**config.mk**
```make
export PLATFORM = asap7
export DESIGN_NAME = collision_ctrl
export DESIGN_NICKNAME = d
export VERILOG_FILES = /design/src/rtl/game_pkg.sv /design/src/rtl/frame_tick.sv /design/src/rtl/collision_ctrl.sv
export SDC_FILE = /design/constraint.sdc
export NUM_CORES = 1
export LEC_CHECK = 0
export BUFFER_PORTS_ARGS = -buffer_cell BUFx3_ASAP7_75t_R
export CAP_MARGIN = 25
export CORE_MARGIN = 2
export CORE_UTILIZATION = 49
export CORNER = WC
export DETAILED_ROUTE_END_ITERATION = 10
export PLACE_DENSITY_LB_ADDON = 0.08
export SKIP_CTS_REPAIR_TIMING = 1
export SYNTH_ARGS = -nofsm -noshare
export SYNTH_HDL_FRONTEND = slang
export SYNTH_SLANG_ARGS = --single-unit
```
**constraint.sdc**
```tcl
# times in ps, capacitances in fF
create_clock -name clk -period 390 [get_ports clk]
set_clock_uncertainty 20 [all_clocks]
set_input_delay 39 -clock clk [delete_from_list [all_inputs] [get_ports clk]]
set_output_delay 39 -clock clk [all_outputs]
set_load 2 [all_outputs]
```
**src/rtl/game_pkg.sv**
```systemverilog
// Shared raster constants and arbiter state encoding
// for the game video pipeline.
package game_pkg;

    localparam logic [9:0] H_MAX = 10'd799;
    localparam logic [9:0] V_MAX = 10'd520;
    localparam logic [9:0] H_VIS = 10'd640;
    localparam logic [9:0] V_VIS = 10'd480;

    localparam logic [1:0] LIVES_INIT = 2'd3;

    typedef enum logic [1:0] {
        SCAN    = 2'd0,
        RESOLVE = 2'd1,
        CLEAR   = 2'd2
    } state_t;

endpackage

```
**src/rtl/frame_tick.sv**
```systemverilog
// Combinational one-clk tick on the last pixel strobe
// of a frame.
module frame_tick
    import game_pkg::*;
(
    input  logic       pix_en,
    input  logic [9:0] x,
    input  logic [9:0] y,
    output logic       tick
);

    assign tick = pix_en && (x == H_MAX) && (y == V_MAX);

endmodule

```
**src/rtl/collision_ctrl.sv**
```systemverilog
// Per-frame collision arbiter: latches overlaps during the
// visible raster and resolves them once at frame end.
module collision_ctrl
    import game_pkg::*;
#(
    parameter int INVULN_FRAMES = 120,
    parameter int SCORE_MAX     = 9999
) (
    input  logic        clk,
    input  logic        rst,
    input  logic        pix_en,
    input  logic [9:0]  x,
    input  logic [9:0]  y,
    input  logic        pause,
    input  logic        game_start_on,
    input  logic        p_on,
    input  logic        pb_on,
    input  logic        e_r_on,
    input  logic        e_active,
    input  logic        eb_on,
    output logic        hit_r_enemy,
    output logic        hit_player,
    output logic [1:0]  lives,
    output logic        invuln,
    output logic [13:0] score,
    output logic        game_over
);

    localparam int CW = $clog2(INVULN_FRAMES + 1);

    state_t        state;
    state_t        state_nx;
    logic          frame_end;
    logic          flag_e;
    logic          flag_p;
    logic [CW-1:0] cnt;
    logic          visible;
    logic          sample;
    logic          do_res;
    logic          hit_e_nx;
    logic          hit_p_nx;
    logic          flush;

    frame_tick u_tick (
        .pix_en (pix_en),
        .x      (x),
        .y      (y),
        .tick   (frame_end)
    );

    assign visible = (x < H_VIS) && (y < V_VIS);
    assign sample  = (state == SCAN) && pix_en && !pause
                     && !game_over && visible;
    assign do_res  = (state == RESOLVE) && !pause && !game_over;
    assign hit_e_nx = do_res && flag_e;
    assign hit_p_nx = do_res && flag_p && (cnt == '0);
    assign invuln   = (cnt != '0);

    // Pause drops any half-collected frame so it cannot leak into the next
    assign flush = (state == CLEAR) || game_over
                   || (pause && (frame_end || state != SCAN));

    always_comb begin
        state_nx = state;
        unique case (state)
            SCAN:    if (frame_end && !pause) state_nx = RESOLVE;
            RESOLVE: state_nx = CLEAR;
            CLEAR:   state_nx = SCAN;
            default: state_nx = SCAN;
        endcase
        if (pause) state_nx = SCAN;
    end

    always_ff @(posedge clk or negedge rst) begin
        if (!rst) begin
            state       <= SCAN;
            flag_e      <= 1'b0;
            flag_p      <= 1'b0;
            cnt         <= '0;
            hit_r_enemy <= 1'b0;
            hit_player  <= 1'b0;
            lives       <= LIVES_INIT;
            score       <= '0;
            game_over   <= 1'b0;
        end else if (game_start_on) begin
            state       <= SCAN;
            flag_e      <= 1'b0;
            flag_p      <= 1'b0;
            cnt         <= '0;
            hit_r_enemy <= 1'b0;
            hit_player  <= 1'b0;
            lives       <= LIVES_INIT;
            score       <= '0;
            game_over   <= 1'b0;
        end else begin
            state       <= state_nx;
            hit_r_enemy <= hit_e_nx;
            hit_player  <= hit_p_nx;
            if (hit_e_nx && score != 14'(SCORE_MAX))
                score <= score + 14'd1;
            if (hit_p_nx) begin
                if (lives != 2'd0) lives <= lives - 2'd1;
                if (lives <= 2'd1) game_over <= 1'b1;
                cnt <= CW'(INVULN_FRAMES);
            end else if (do_res && cnt != '0) begin
                cnt <= cnt - CW'(1);
            end
            if (flush) begin
                flag_e <= 1'b0;
                flag_p <= 1'b0;
            end else if (sample) begin
                if (pb_on && e_r_on && e_active) flag_e <= 1'b1;
                if (p_on && (e_r_on || eb_on))   flag_p <= 1'b1;
            end
        end
    end

endmodule

```
==> results of run 1 <==
[power by group through the flow]
stage / Clock [mW] / Sequential, mW / Combinational [mW]
6_report: 0.0535 / 0.0399 / 0.0142
5_1_grt: 0.0567 / 0.0399 / 0.0151
4_1_cts: 0.0541 / 0.0399 / 0.0128
3_5_place_dp: 0 / 0.0413 / 0.0128
3_3_place_gp: 0 / 0.0413 / 0.0127
2_1_floorplan: 0 / 0.0413 / 0.00490
[critical path, cell delays in order, from the launching register on]
cell         delay [ps]
DFFASRHQNx1         110
INVx4                17
OR5x1                99
OR5x1                85
XNOR2x1              24
AND2x4               31
[metal layers]
metal	part of all wire (%)	vias to the layer above	global-route usage [%]	routed length (um)
M1	-	858	-	-
M2	38	1133	11.5	224
M3	46	117	10.4	269
M4	12	19	3.44	73
M5	3.1	0	2.10	18
M6	0	0	0	0
M7	0	-	0	0
[path summary, 6_finish.rpt]
| kind | end | slack [ps] | cells past startpoint |
|---|---|---|---|
| worst max-delay path | score[7] | -23 | 5 |
| worst min-delay path | state[0] | 10 | 4 |
| worst max register to register | score[7] | -23 | 5 |
| worst min register to register | lives[0] | 61 | 1 |
| max in group asynchronous | lives[1] | 232 | 3 |
| min in group asynchronous | score[11] | 13 | 3 |
[state kept, by name, indices dropped and copies added (netlist names)]
name,count
score,14
cnt,7
lives,2
state,2
flag_e,1
flag_p,1
game_over,1
hit_player,1
hit_r_enemy,1
[kinds of logic after synthesis]
logic type	Yosys count	synth area share, %
AOI/OAI and AO/OA	26	11.3
xor gates and xnor gates	9	5.65
buffers and inverters	43	10.1
DFF	30	43.2
other	1	0.166
and+or+nand+nor	78	29.5
[cells in the mapped netlist, types with 6 or more instances]
library cell	count	area [um2]
INVx1	29	1.27
OAI21x1	7	0.816
DFFASRHQNx1	30	11.4
OA211x2	10	1.17
XNOR2x2	6	0.962
OR5x1	6	0.700
AND3x1	8	0.700
OR3x1	9	0.787
AND2x2	12	1.05
OR4x1	8	0.816
AND4x1	7	0.714
NAND2x1	8	0.700
[cell type report]
class | instances | area [um2]
fill | 273 | 13.0
multi-input combinational | 113 | 12.7
sequential | 30 | 11.4
timing repair buffer | 103 | 8.51
tap | 52 | 1.52
inverter | 31 | 1.46
tie | 30 | 1.31
clock buffer | 7 | 0.773
clock inverter | 1 | 0.0729
[per-stage QoR]
step	instance area (um2)	total power [mW]	setup TNS, ps
after global placement	34.9	0.0540	-138
after floorplan	27.9	0.0462	-389
final	37.8	0.108	-148
after CTS	35.8	0.107	-263
after detailed placement	34.9	0.0541	-156
after global routing	37.8	0.112	-354
==> metrics.txt, run 1 <==
DP HPWL 452 um; most frequent cells in the layout 56 x BUFx3, 49 x BUFx2, 30 x DFFASRHQNx1, 30 x TIEHIx1, 27 x INVx1; share of cells above drive strength 1 between 50% and 60%; via count 2127; Final Max Slew Viols 0; Hold WC Path Type in2reg; clock-pin slew on the worst setup and hold paths 44 ps; Final nets 344; synthesis-to-layout area growth 43.6%; final worst slack -22.7 ps; max_cap viols 0; TritonCTS buffer count 5; post-synthesis register bit count 30; Finish-stage setup viols 15; dominant register cell in the synthesized netlist DFFASRHQNx1; pin slew with the least headroom to its limit 207 ps; f_max 2420 MHz; Tcrit/Tclk final 106%; WS Path Type reg2reg; PortBufs 49; Clock Latency Late Sink ~78 ps; CP required 419 ps; Min-Delay Startpoint y[2]; final instance count without filler cells 367; clock sinks 30; I/O pin count 50; final wirelength just under 600 um; Syn Inst Count 187; final hold vios 0; Chip Height 11.3 um; largest net degree at the start of global routing 31; Root Buffer BUFx2; syn_area_per_cell ~0.14 um2; ANT nets after route 0; first-pass GRT wire length 918 um; status finished, violations left; sequential-to-total area share from yosys stat 43.2%; CP startpoint kind flop; grt ovf 0; DRT Pass-1 Iters 2; Initial DRC Count 73; Core Box Area between 50 and 60 um2; WHS 9.57 ps; n_diodes 0; Critical Path Fanout Max 7; NetSw around 0.033 mW; DR vias/cell 5.80; total die area 128 um2; row cnt 26; combinational fraction of design power 13.2%; PwrDens 2850 mW/mm2; Clock power frac 49.7%; Critical Path Source game_over; number of global-route vias before repair between 1500 and 2000; DR WL/cell 1.59 um; normalized max-slew margin between 30% and 40%; CP Capture Type flop; Async S/R FF share, synth 100%; sequential share of power 37.1%; Placer Congestion 0.573; failing checks setup timing; pre-CTS setup slack -22.1 ps; VDD IR-drop max about 1.3 mV; Warnings, synthesis 1; placed insts 337; Worst EP arrival about 440 ps; clk buf depth 2; Pint about 0.074 mW; Unique masters post-synth 32; sw frac 30.4%; CTS tree done; die width between 10 and 15 um; most common cell after layout, fill and taps aside BUFx3; RSZ-0062 raised after global routing true; GRT Util Overall 5.60%; Final min period 413 ps; # DRC 0; Initial Util 51.8%; H-Tree Level Count 2; Leakage around 510 nW; fin util 74.3%; Reg-to-Reg Start game_over; synthesized area 26.3 um2
No activity file was read; power rests on OpenSTA's default activity.
==> inputs of run 2 (changes only) <==
--- a/config.mk
+++ b/config.mk
@@ -5,14 +5,14 @@
 export SDC_FILE = /design/constraint.sdc
 export NUM_CORES = 1
 export LEC_CHECK = 0
+export ABC_CLOCK_PERIOD_IN_PS = 390
 export BUFFER_PORTS_ARGS = -buffer_cell BUFx3_ASAP7_75t_R
 export CAP_MARGIN = 25
 export CORE_MARGIN = 2
-export CORE_UTILIZATION = 49
+export CORE_UTILIZATION = 45
 export CORNER = WC
 export DETAILED_ROUTE_END_ITERATION = 10
 export PLACE_DENSITY_LB_ADDON = 0.08
-export SKIP_CTS_REPAIR_TIMING = 1
 export SYNTH_ARGS = -nofsm -noshare
 export SYNTH_HDL_FRONTEND = slang
 export SYNTH_SLANG_ARGS = --single-unit
==> run 2 against run 1 <==
Compared with the run above:
- the run still ends with setup timing unresolved
- final area down 0.73%
- largest cell class unchanged
- non-clock buffer count down 1
- utilization down 6.3 points
- register-to-register slack about the same
- sequential power about the same
- hold slack better by 4.0 ps
- count of clock-buffer cells in the layout up 1
- first-iteration DRC count up 8.2%
- via count up 1.6%
- sequential share of layout area up 0.22 points
==> metrics.txt, run 2 (synthesis results as in run 1) <==
number of global-route vias before repair 2013 (was 1956); largest net degree at the start of global routing 30 (was 31); Root Buffer BUFx2 (unchanged); Initial DRC Count 79 (was 73); WS Path Type reg2reg (unchanged); TritonCTS buffer count 5 (unchanged); DP HPWL 456 um (was 452 um); register area 11.4 um2 (unchanged); normalized max-slew margin 37.2% (was 35.2%); CP required 421 ps (was 419 ps); max FFs per register 14 (unchanged); Max stage delay on crit path 109 ps (was 110 ps); Reg with most FFs score (unchanged); I/O pin count 50 (unchanged); Clock Latency Late Sink 76 ps (was 78 ps); clk buf depth 2 (unchanged); Initial Util 47.7% (was 51.8%); first-pass GRT wire length 957 um (was 918 um); most common cell after layout, fill and taps aside BUFx3 (unchanged); combinational fraction of design power 13.8% (was 13.2%); fin util 68.0% (was 74.3%); clock-pin slew on the worst setup and hold paths 41 ps (was 44 ps); slowest CP cell DFFASRHQNx1 (unchanged); sw frac 29.7% (was 30.4%); max_cap viols 0 (unchanged); Finish-stage setup viols 15 (unchanged); Pint 0.0742 mW (was 0.0744 mW); die width 11.6 um (was 11.3 um); DRT Pass-1 Iters 3 (was 2); top flop regs score x14, cnt x7 (unchanged); # DRC 0 (unchanged); Hold WC Path Type in2reg (unchanged); GRT Util Overall 5.38% (was 5.60%); failing checks setup timing (unchanged); total die area 136 um2 (was 128 um2); worst setup path endpoint score[12] (was score[7]); pin slew with the least headroom to its limit 201 ps (was 207 ps); H-Tree Level Count 2 (unchanged); clock sinks 30 (unchanged); VDD IR-drop max 0.833 mV (was 1.25 mV); Register-to-Register Path Depth 6 (was 5); via count 2162 (was 2127); PortBufs 49 (unchanged); Final nets 343 (was 344); Critical Path Fanout Max 4 (was 7); n_diodes 0 (unchanged); Critical Path Source game_over (unchanged); ANT nets after route 0 (unchanged); Core Box Area 55.1 um2 (was 50.8 um2); Final Max Slew Viols 0 (unchanged); worst r2r dst score[12] (was score[7]); PwrDens 2830 mW/mm2 (was 2850 mW/mm2); synthesis-to-layout area growth 42.5% (was 43.6%); f_max 2420 MHz (about the same); final worst slack -23.4 ps (was -22.7 ps); Multi-input gate area 12.6 um2 (was 12.7 um2); CTS tree done (unchanged); Clock power frac 48.5% (was 49.7%); grt ovf 0 (unchanged); RSZ-0062 raised after global routing true (unchanged); NetSw 0.0315 mW (was 0.0327 mW); final wirelength 593 um (was 585 um); CP Capture Type flop (unchanged); sequential share of power 37.6% (was 37.1%); Placer Congestion 0.572 (was 0.573); DR vias/cell 5.88 (was 5.80); final hold vios 0 (unchanged); row cnt 27 (was 26); Worst EP arrival 445 ps (was 441 ps); FILL cells 313 (was 273); most frequent cells in the layout 56 x BUFx3, 50 x BUFx2, 30 x DFFASRHQNx1, 30 x TIEHIx1, 29 x INVx1 (was 56 x BUFx3, 49 x BUFx2, 30 x DFFASRHQNx1, 30 x TIEHIx1, 27 x INVx1); Chip Height 11.6 um (was 11.3 um); Tcrit/Tclk final 106% (about the same); Reg-to-Reg Start game_over (unchanged); TNS Setup -185 ps (was -148 ps); share of cells above drive strength 1 50.6% (was 51.7%); Final min period 413 ps (about the same); critical path cell sequence INVx4, OR4x2, OR4x1, BUFx6f, OAI21x1, OA211x2 (was INVx4, OR5x1, OR5x1, XNOR2x1, AND2x4); DR WL/cell 1.61 um (was 1.59 um); CP startpoint kind flop (unchanged); Leakage 499 nW (was 510 nW); status finished, violations left (unchanged); flop-to-flop setup slack -23 ps (about the same); pre-CTS setup slack -24.4 ps (was -22.1 ps)
[run 2: worst min-delay path by stage]
stage | startpoint | to | slack [ps] | cells past startpoint
after global placement | rst | score[11] | 47 | 1
after detailed placement | rst | score[11] | 48 | 1
after floorplan | rst | lives[0] | -24 | 0
after global routing | y[2] | state[0] | 12 | 4
after CTS | game_start_on | cnt[6] | 3 | 4
final | y[2] | state[0] | 14 | 4
[run 2: critical path, delay by kind of cell, from the launching register on]
| family | cells | cell delay [ps] |
|---|---|---|
| and+or+nand+nor | 2 | 149 |
| DFF | 1 | 109 |
| AOI/OAI and AO/OA | 2 | 58 |
| buffers and inverters | 2 | 55 |
[run 2: power by group through the flow]
stage | Combinational (mW) | Clock, mW | Sequential (mW)
4_1_cts | 0.0145 | 0.0519 | 0.0399
5_1_grt | 0.0156 | 0.0545 | 0.0399
2_1_floorplan | 0.00490 | 0 | 0.0413
3_3_place_gp | 0.0128 | 0 | 0.0413
6_report | 0.0147 | 0.0515 | 0.0399
3_5_place_dp | 0.0128 | 0 | 0.0413
[run 2: timing repair]
action | CTS | global route
pin swaps | 16 | 7
hold endpoints to repair | 37 | 1
gates cloned | 0 | 0
hold buffers | 12 | 1
resized for setup | 3 | 2
setup buffers | 5 | 5
setup endpoints to repair | 18 | 22
[run 2: layout make-up]
cell class	count	area share, %
Inverter	31	3.81
Multi-Input combinational cell	113	33.6
Clock buffer	8	2.18
Tap cell	54	4.20
Timing Repair Buffer	102	22.4
Sequential cell	30	30.3
Tie cell	30	3.50
[run 2: stage by stage]
stage               power [mW]  hold WS (ps)  area, um2  instances
floorplan               0.0462         -23.8       27.9        216
finish                   0.106          13.6       37.5        368
CTS                      0.106          2.54       37.0        362
global route             0.110          12.2       37.5        368
detailed placement      0.0541          47.7       34.8        337
global placement        0.0541          47.1       34.8        337
[run 2: per-layer routing]
metal / track usage [%] / vias up / wire length [um] / share of wire [%]
M2: 10.7 / 1155 / 218 / 37
M6: 0 / 0 / 0 / 0
M7: 0 / - / 0 / 0
M3: 10.7 / 130 / 269 / 45
M5: 1.54 / 0 / 21 / 3.5
M1: - / 855 / - / -
M4: 3.38 / 22 / 82 / 14
==> inputs of run 3 (changes only) <==
--- a/config.mk
+++ b/config.mk
@@ -5,13 +5,14 @@
 export SDC_FILE = /design/constraint.sdc
 export NUM_CORES = 1
 export LEC_CHECK = 0
-export ABC_CLOCK_PERIOD_IN_PS = 390
+export ABC_CLOCK_PERIOD_IN_PS = 360
 export BUFFER_PORTS_ARGS = -buffer_cell BUFx3_ASAP7_75t_R
 export CAP_MARGIN = 25
 export CORE_MARGIN = 2
 export CORE_UTILIZATION = 45
 export CORNER = WC
 export DETAILED_ROUTE_END_ITERATION = 10
+export MAX_ROUTING_LAYER = M5
 export PLACE_DENSITY_LB_ADDON = 0.08
 export SYNTH_ARGS = -nofsm -noshare
 export SYNTH_HDL_FRONTEND = slang
==> constraint.sdc (replaced) <==
# times in ps, capacitances in fF
create_clock -name clk -period 360 [get_ports clk]
set_clock_uncertainty 20 [all_clocks]
set_input_delay 36 -clock clk [delete_from_list [all_inputs] [get_ports clk]]
set_output_delay 36 -clock clk [all_outputs]
set_load 2 [all_outputs]
==> run 3 against run 2 <==
Compared with the run above:
- the run still ends with setup timing unresolved
- global-route usage is 1.5 points higher
- count of clock-buffer cells in the layout stayed put
- final area is 3.2% higher
- critical path depth is 1 lower
- critical endpoint is now score[7]
==> metrics.txt, run 3 (synthesis results as in run 1) <==
failing checks setup timing (unchanged); pin slew with the least headroom to its limit 203 ps (was 201 ps); clock-pin slew on the worst setup and hold paths 41 ps (about the same); placed insts 345 (was 337); M2 Usage GRT 10.6% (was 10.7%); TritonCTS buffer count 5 (unchanged); WS Path Type reg2reg (unchanged); RSZ-0062 raised after global routing true (unchanged); Clock Latency Late Sink 75 ps (was 76 ps); CTS tree done (unchanged); largest net degree at the start of global routing 31 (was 30); slowest CP cell DFFASRHQNx1 (unchanged); Max stage delay on crit path 109 ps (about the same); max FFs per register 14 (unchanged); DRT Pass-1 Iters 4 (was 3); M4 GRT Util 3.58% (was 3.38%); most frequent cells in the layout 59 x BUFx3, 54 x BUFx2, 30 x DFFASRHQNx1, 30 x TIEHIx1, 25 x INVx1 (was 56 x BUFx3, 50 x BUFx2, 30 x DFFASRHQNx1, 30 x TIEHIx1, 29 x INVx1); Reg with most FFs score (unchanged); grt ovf 0 (unchanged); n_diodes 0 (unchanged); critical path cell sequence INVx4, OR5x1, OR5x1, XNOR2x1, AND2x4 (was INVx4, OR4x2, OR4x1, BUFx6f, OAI21x1, OA211x2); Chip Height 11.6 um (unchanged); via count 2187 (was 2162); Critical Path Fanout Max 8 (was 4); DR WL/cell 1.56 um (was 1.61 um); share of cells above drive strength 1 53.9% (was 50.6%); max_cap viols 0 (unchanged); M2 wire length 215 um (was 218 um); clk buf depth 2 (unchanged); f_max 2410 MHz (was 2420 MHz); CP Capture Type flop (unchanged); total die area 136 um2 (unchanged); M3 Use GR 10.4% (was 10.7%); PortBufs 49 (unchanged); # DRC 0 (unchanged); CP required 387 ps (was 421 ps); Tcrit/Tclk final 115% (was 106%); row cnt 27 (unchanged); Root Buffer BUFx2 (unchanged); Leakage 540 nW (was 499 nW); Initial Util 47.7% (unchanged); Core Box Area 55.1 um2 (unchanged); Final nets 352 (was 343); ANT nets after route 0 (unchanged); synthesis-to-layout area growth 47.0% (was 42.5%); CP dominant cell by count OR5x1; Final min period 416 ps (was 413 ps); CP startpoint kind flop (unchanged); I/O pin count 50 (unchanged); die width 11.6 um (unchanged); VDD IR-drop max 1.29 mV (was 0.833 mV); Final Max Slew Viols 0 (unchanged); final worst slack -55.7 ps (was -23.4 ps); status finished, violations left (unchanged); first-pass GRT wire length 945 um (was 957 um); Hold WC Path Type in2reg (unchanged); most common cell after layout, fill and taps aside BUFx3 (unchanged); TNS Setup -888 ps (was -185 ps); Initial DRC Count 46 (was 79); DP HPWL 463 um (was 456 um); number of global-route vias before repair 2097 (was 2013); final instance count without filler cells 377 (was 368); normalized max-slew margin 36.6% (was 37.2%); Finish-stage setup viols 28 (was 15); top flop regs score x14, cnt x7 (unchanged); GRT Util Overall 6.89% (was 5.38%); Placer Congestion 0.630 (was 0.572); M4 WL post-DR 75 um (was 82 um); clock sinks 30 (unchanged); GRT busiest layer M2 (unchanged); H-Tree Level Count 2 (unchanged); final hold vios 0 (unchanged); final wirelength 590 um (was 593 um); PwrDens 2960 mW/mm2 (was 2830 mW/mm2); DR vias/cell 5.80 (was 5.88); Worst EP arrival 443 ps (was 445 ps); M3 WL 277 um (was 269 um); pre-CTS setup slack -56.3 ps (was -24.4 ps)
==> run 3: cell count changes in the layout (fill, tap and decap cells not counted), moves of 2 or more <==
cell    previous run  this run
INVx1             29        25
BUFx6f             2         4
AND3x4             0         2
INVx2              0         4
BUFx3             56        59
BUFx2             50        54
==> run 3: cell type report <==
class | instances | area [um2]
fill | 309 | 16.4
multi-input combinational | 113 | 12.9
sequential | 30 | 11.4
timing repair buffer | 111 | 9.24
tap | 54 | 1.57
inverter | 31 | 1.49
tie | 30 | 1.31
clock buffer | 8 | 0.816
==> run 3: power breakdown <==
part | leakage (nW) | internal, mW | total, mW | switching, mW
Combinational | 471 | 0.00741 | 0.0153 | 0.00746
Clock | 13.2 | 0.0295 | 0.0557 | 0.0262
Sequential | 56.3 | 0.0431 | 0.0433 | 0.000113
Total | 540 | 0.0800 | 0.114 | 0.0337
==> run 3: worst max-delay path: cells and delay by family, from the launching register on <==
family | cells | cell delay, ps
xor+xnor | 1 | 24
flops | 1 | 109
simple gates | 3 | 220
buf+inv | 1 | 17
==> run 3: final timing paths <==
| kind | start | slack, ps | endpoint | cells after the start |
|---|---|---|---|---|
| setup / recovery | game_over | -56 | score[7] | 5 |
| hold / removal | y[2] | 11 | state[0] | 4 |
| setup reg to reg | game_over | -56 | score[7] | 5 |
| hold reg to reg | lives[1] | 61 | lives[0] | 1 |
| max in group asynchronous | rst | 203 | lives[1] | 3 |
| min in group asynchronous | rst | 13 | score[12] | 3 |
==> run 3: stage by stage <==
stage / hold WS (ps) / util [%] / instance area, um2 / power [mW]
after floorplan: -26.8 / - / 27.9 / 0.0500
after global placement: 44.4 / 64.3 / 35.4 / 0.0585
after detailed placement: 43.8 / 64.3 / 35.4 / 0.0586
final: 10.7 / 70.2 / 38.7 / 0.114
after global routing: 9.08 / 70.2 / 38.7 / 0.118
after CTS: 0.953 / 68.7 / 37.8 / 0.114
==> run 3: timing repair <==
item                                    in CTS  in global routing
endpoints found under the hold margin       38                  1
hold buffers                                 9                  1
setup buffers                                9                  5
endpoints found under the setup margin      29                 31
gates resized for setup                     12                 10
pin swaps                                   23                 13
==> run 3: metal layers <==
layer	part of all wire, %	vias to the layer above
M1	-	873
M2	36	1168
M3	47	124
M4	13	22
M5	3.7	0
M6	0	0
M7	0	-
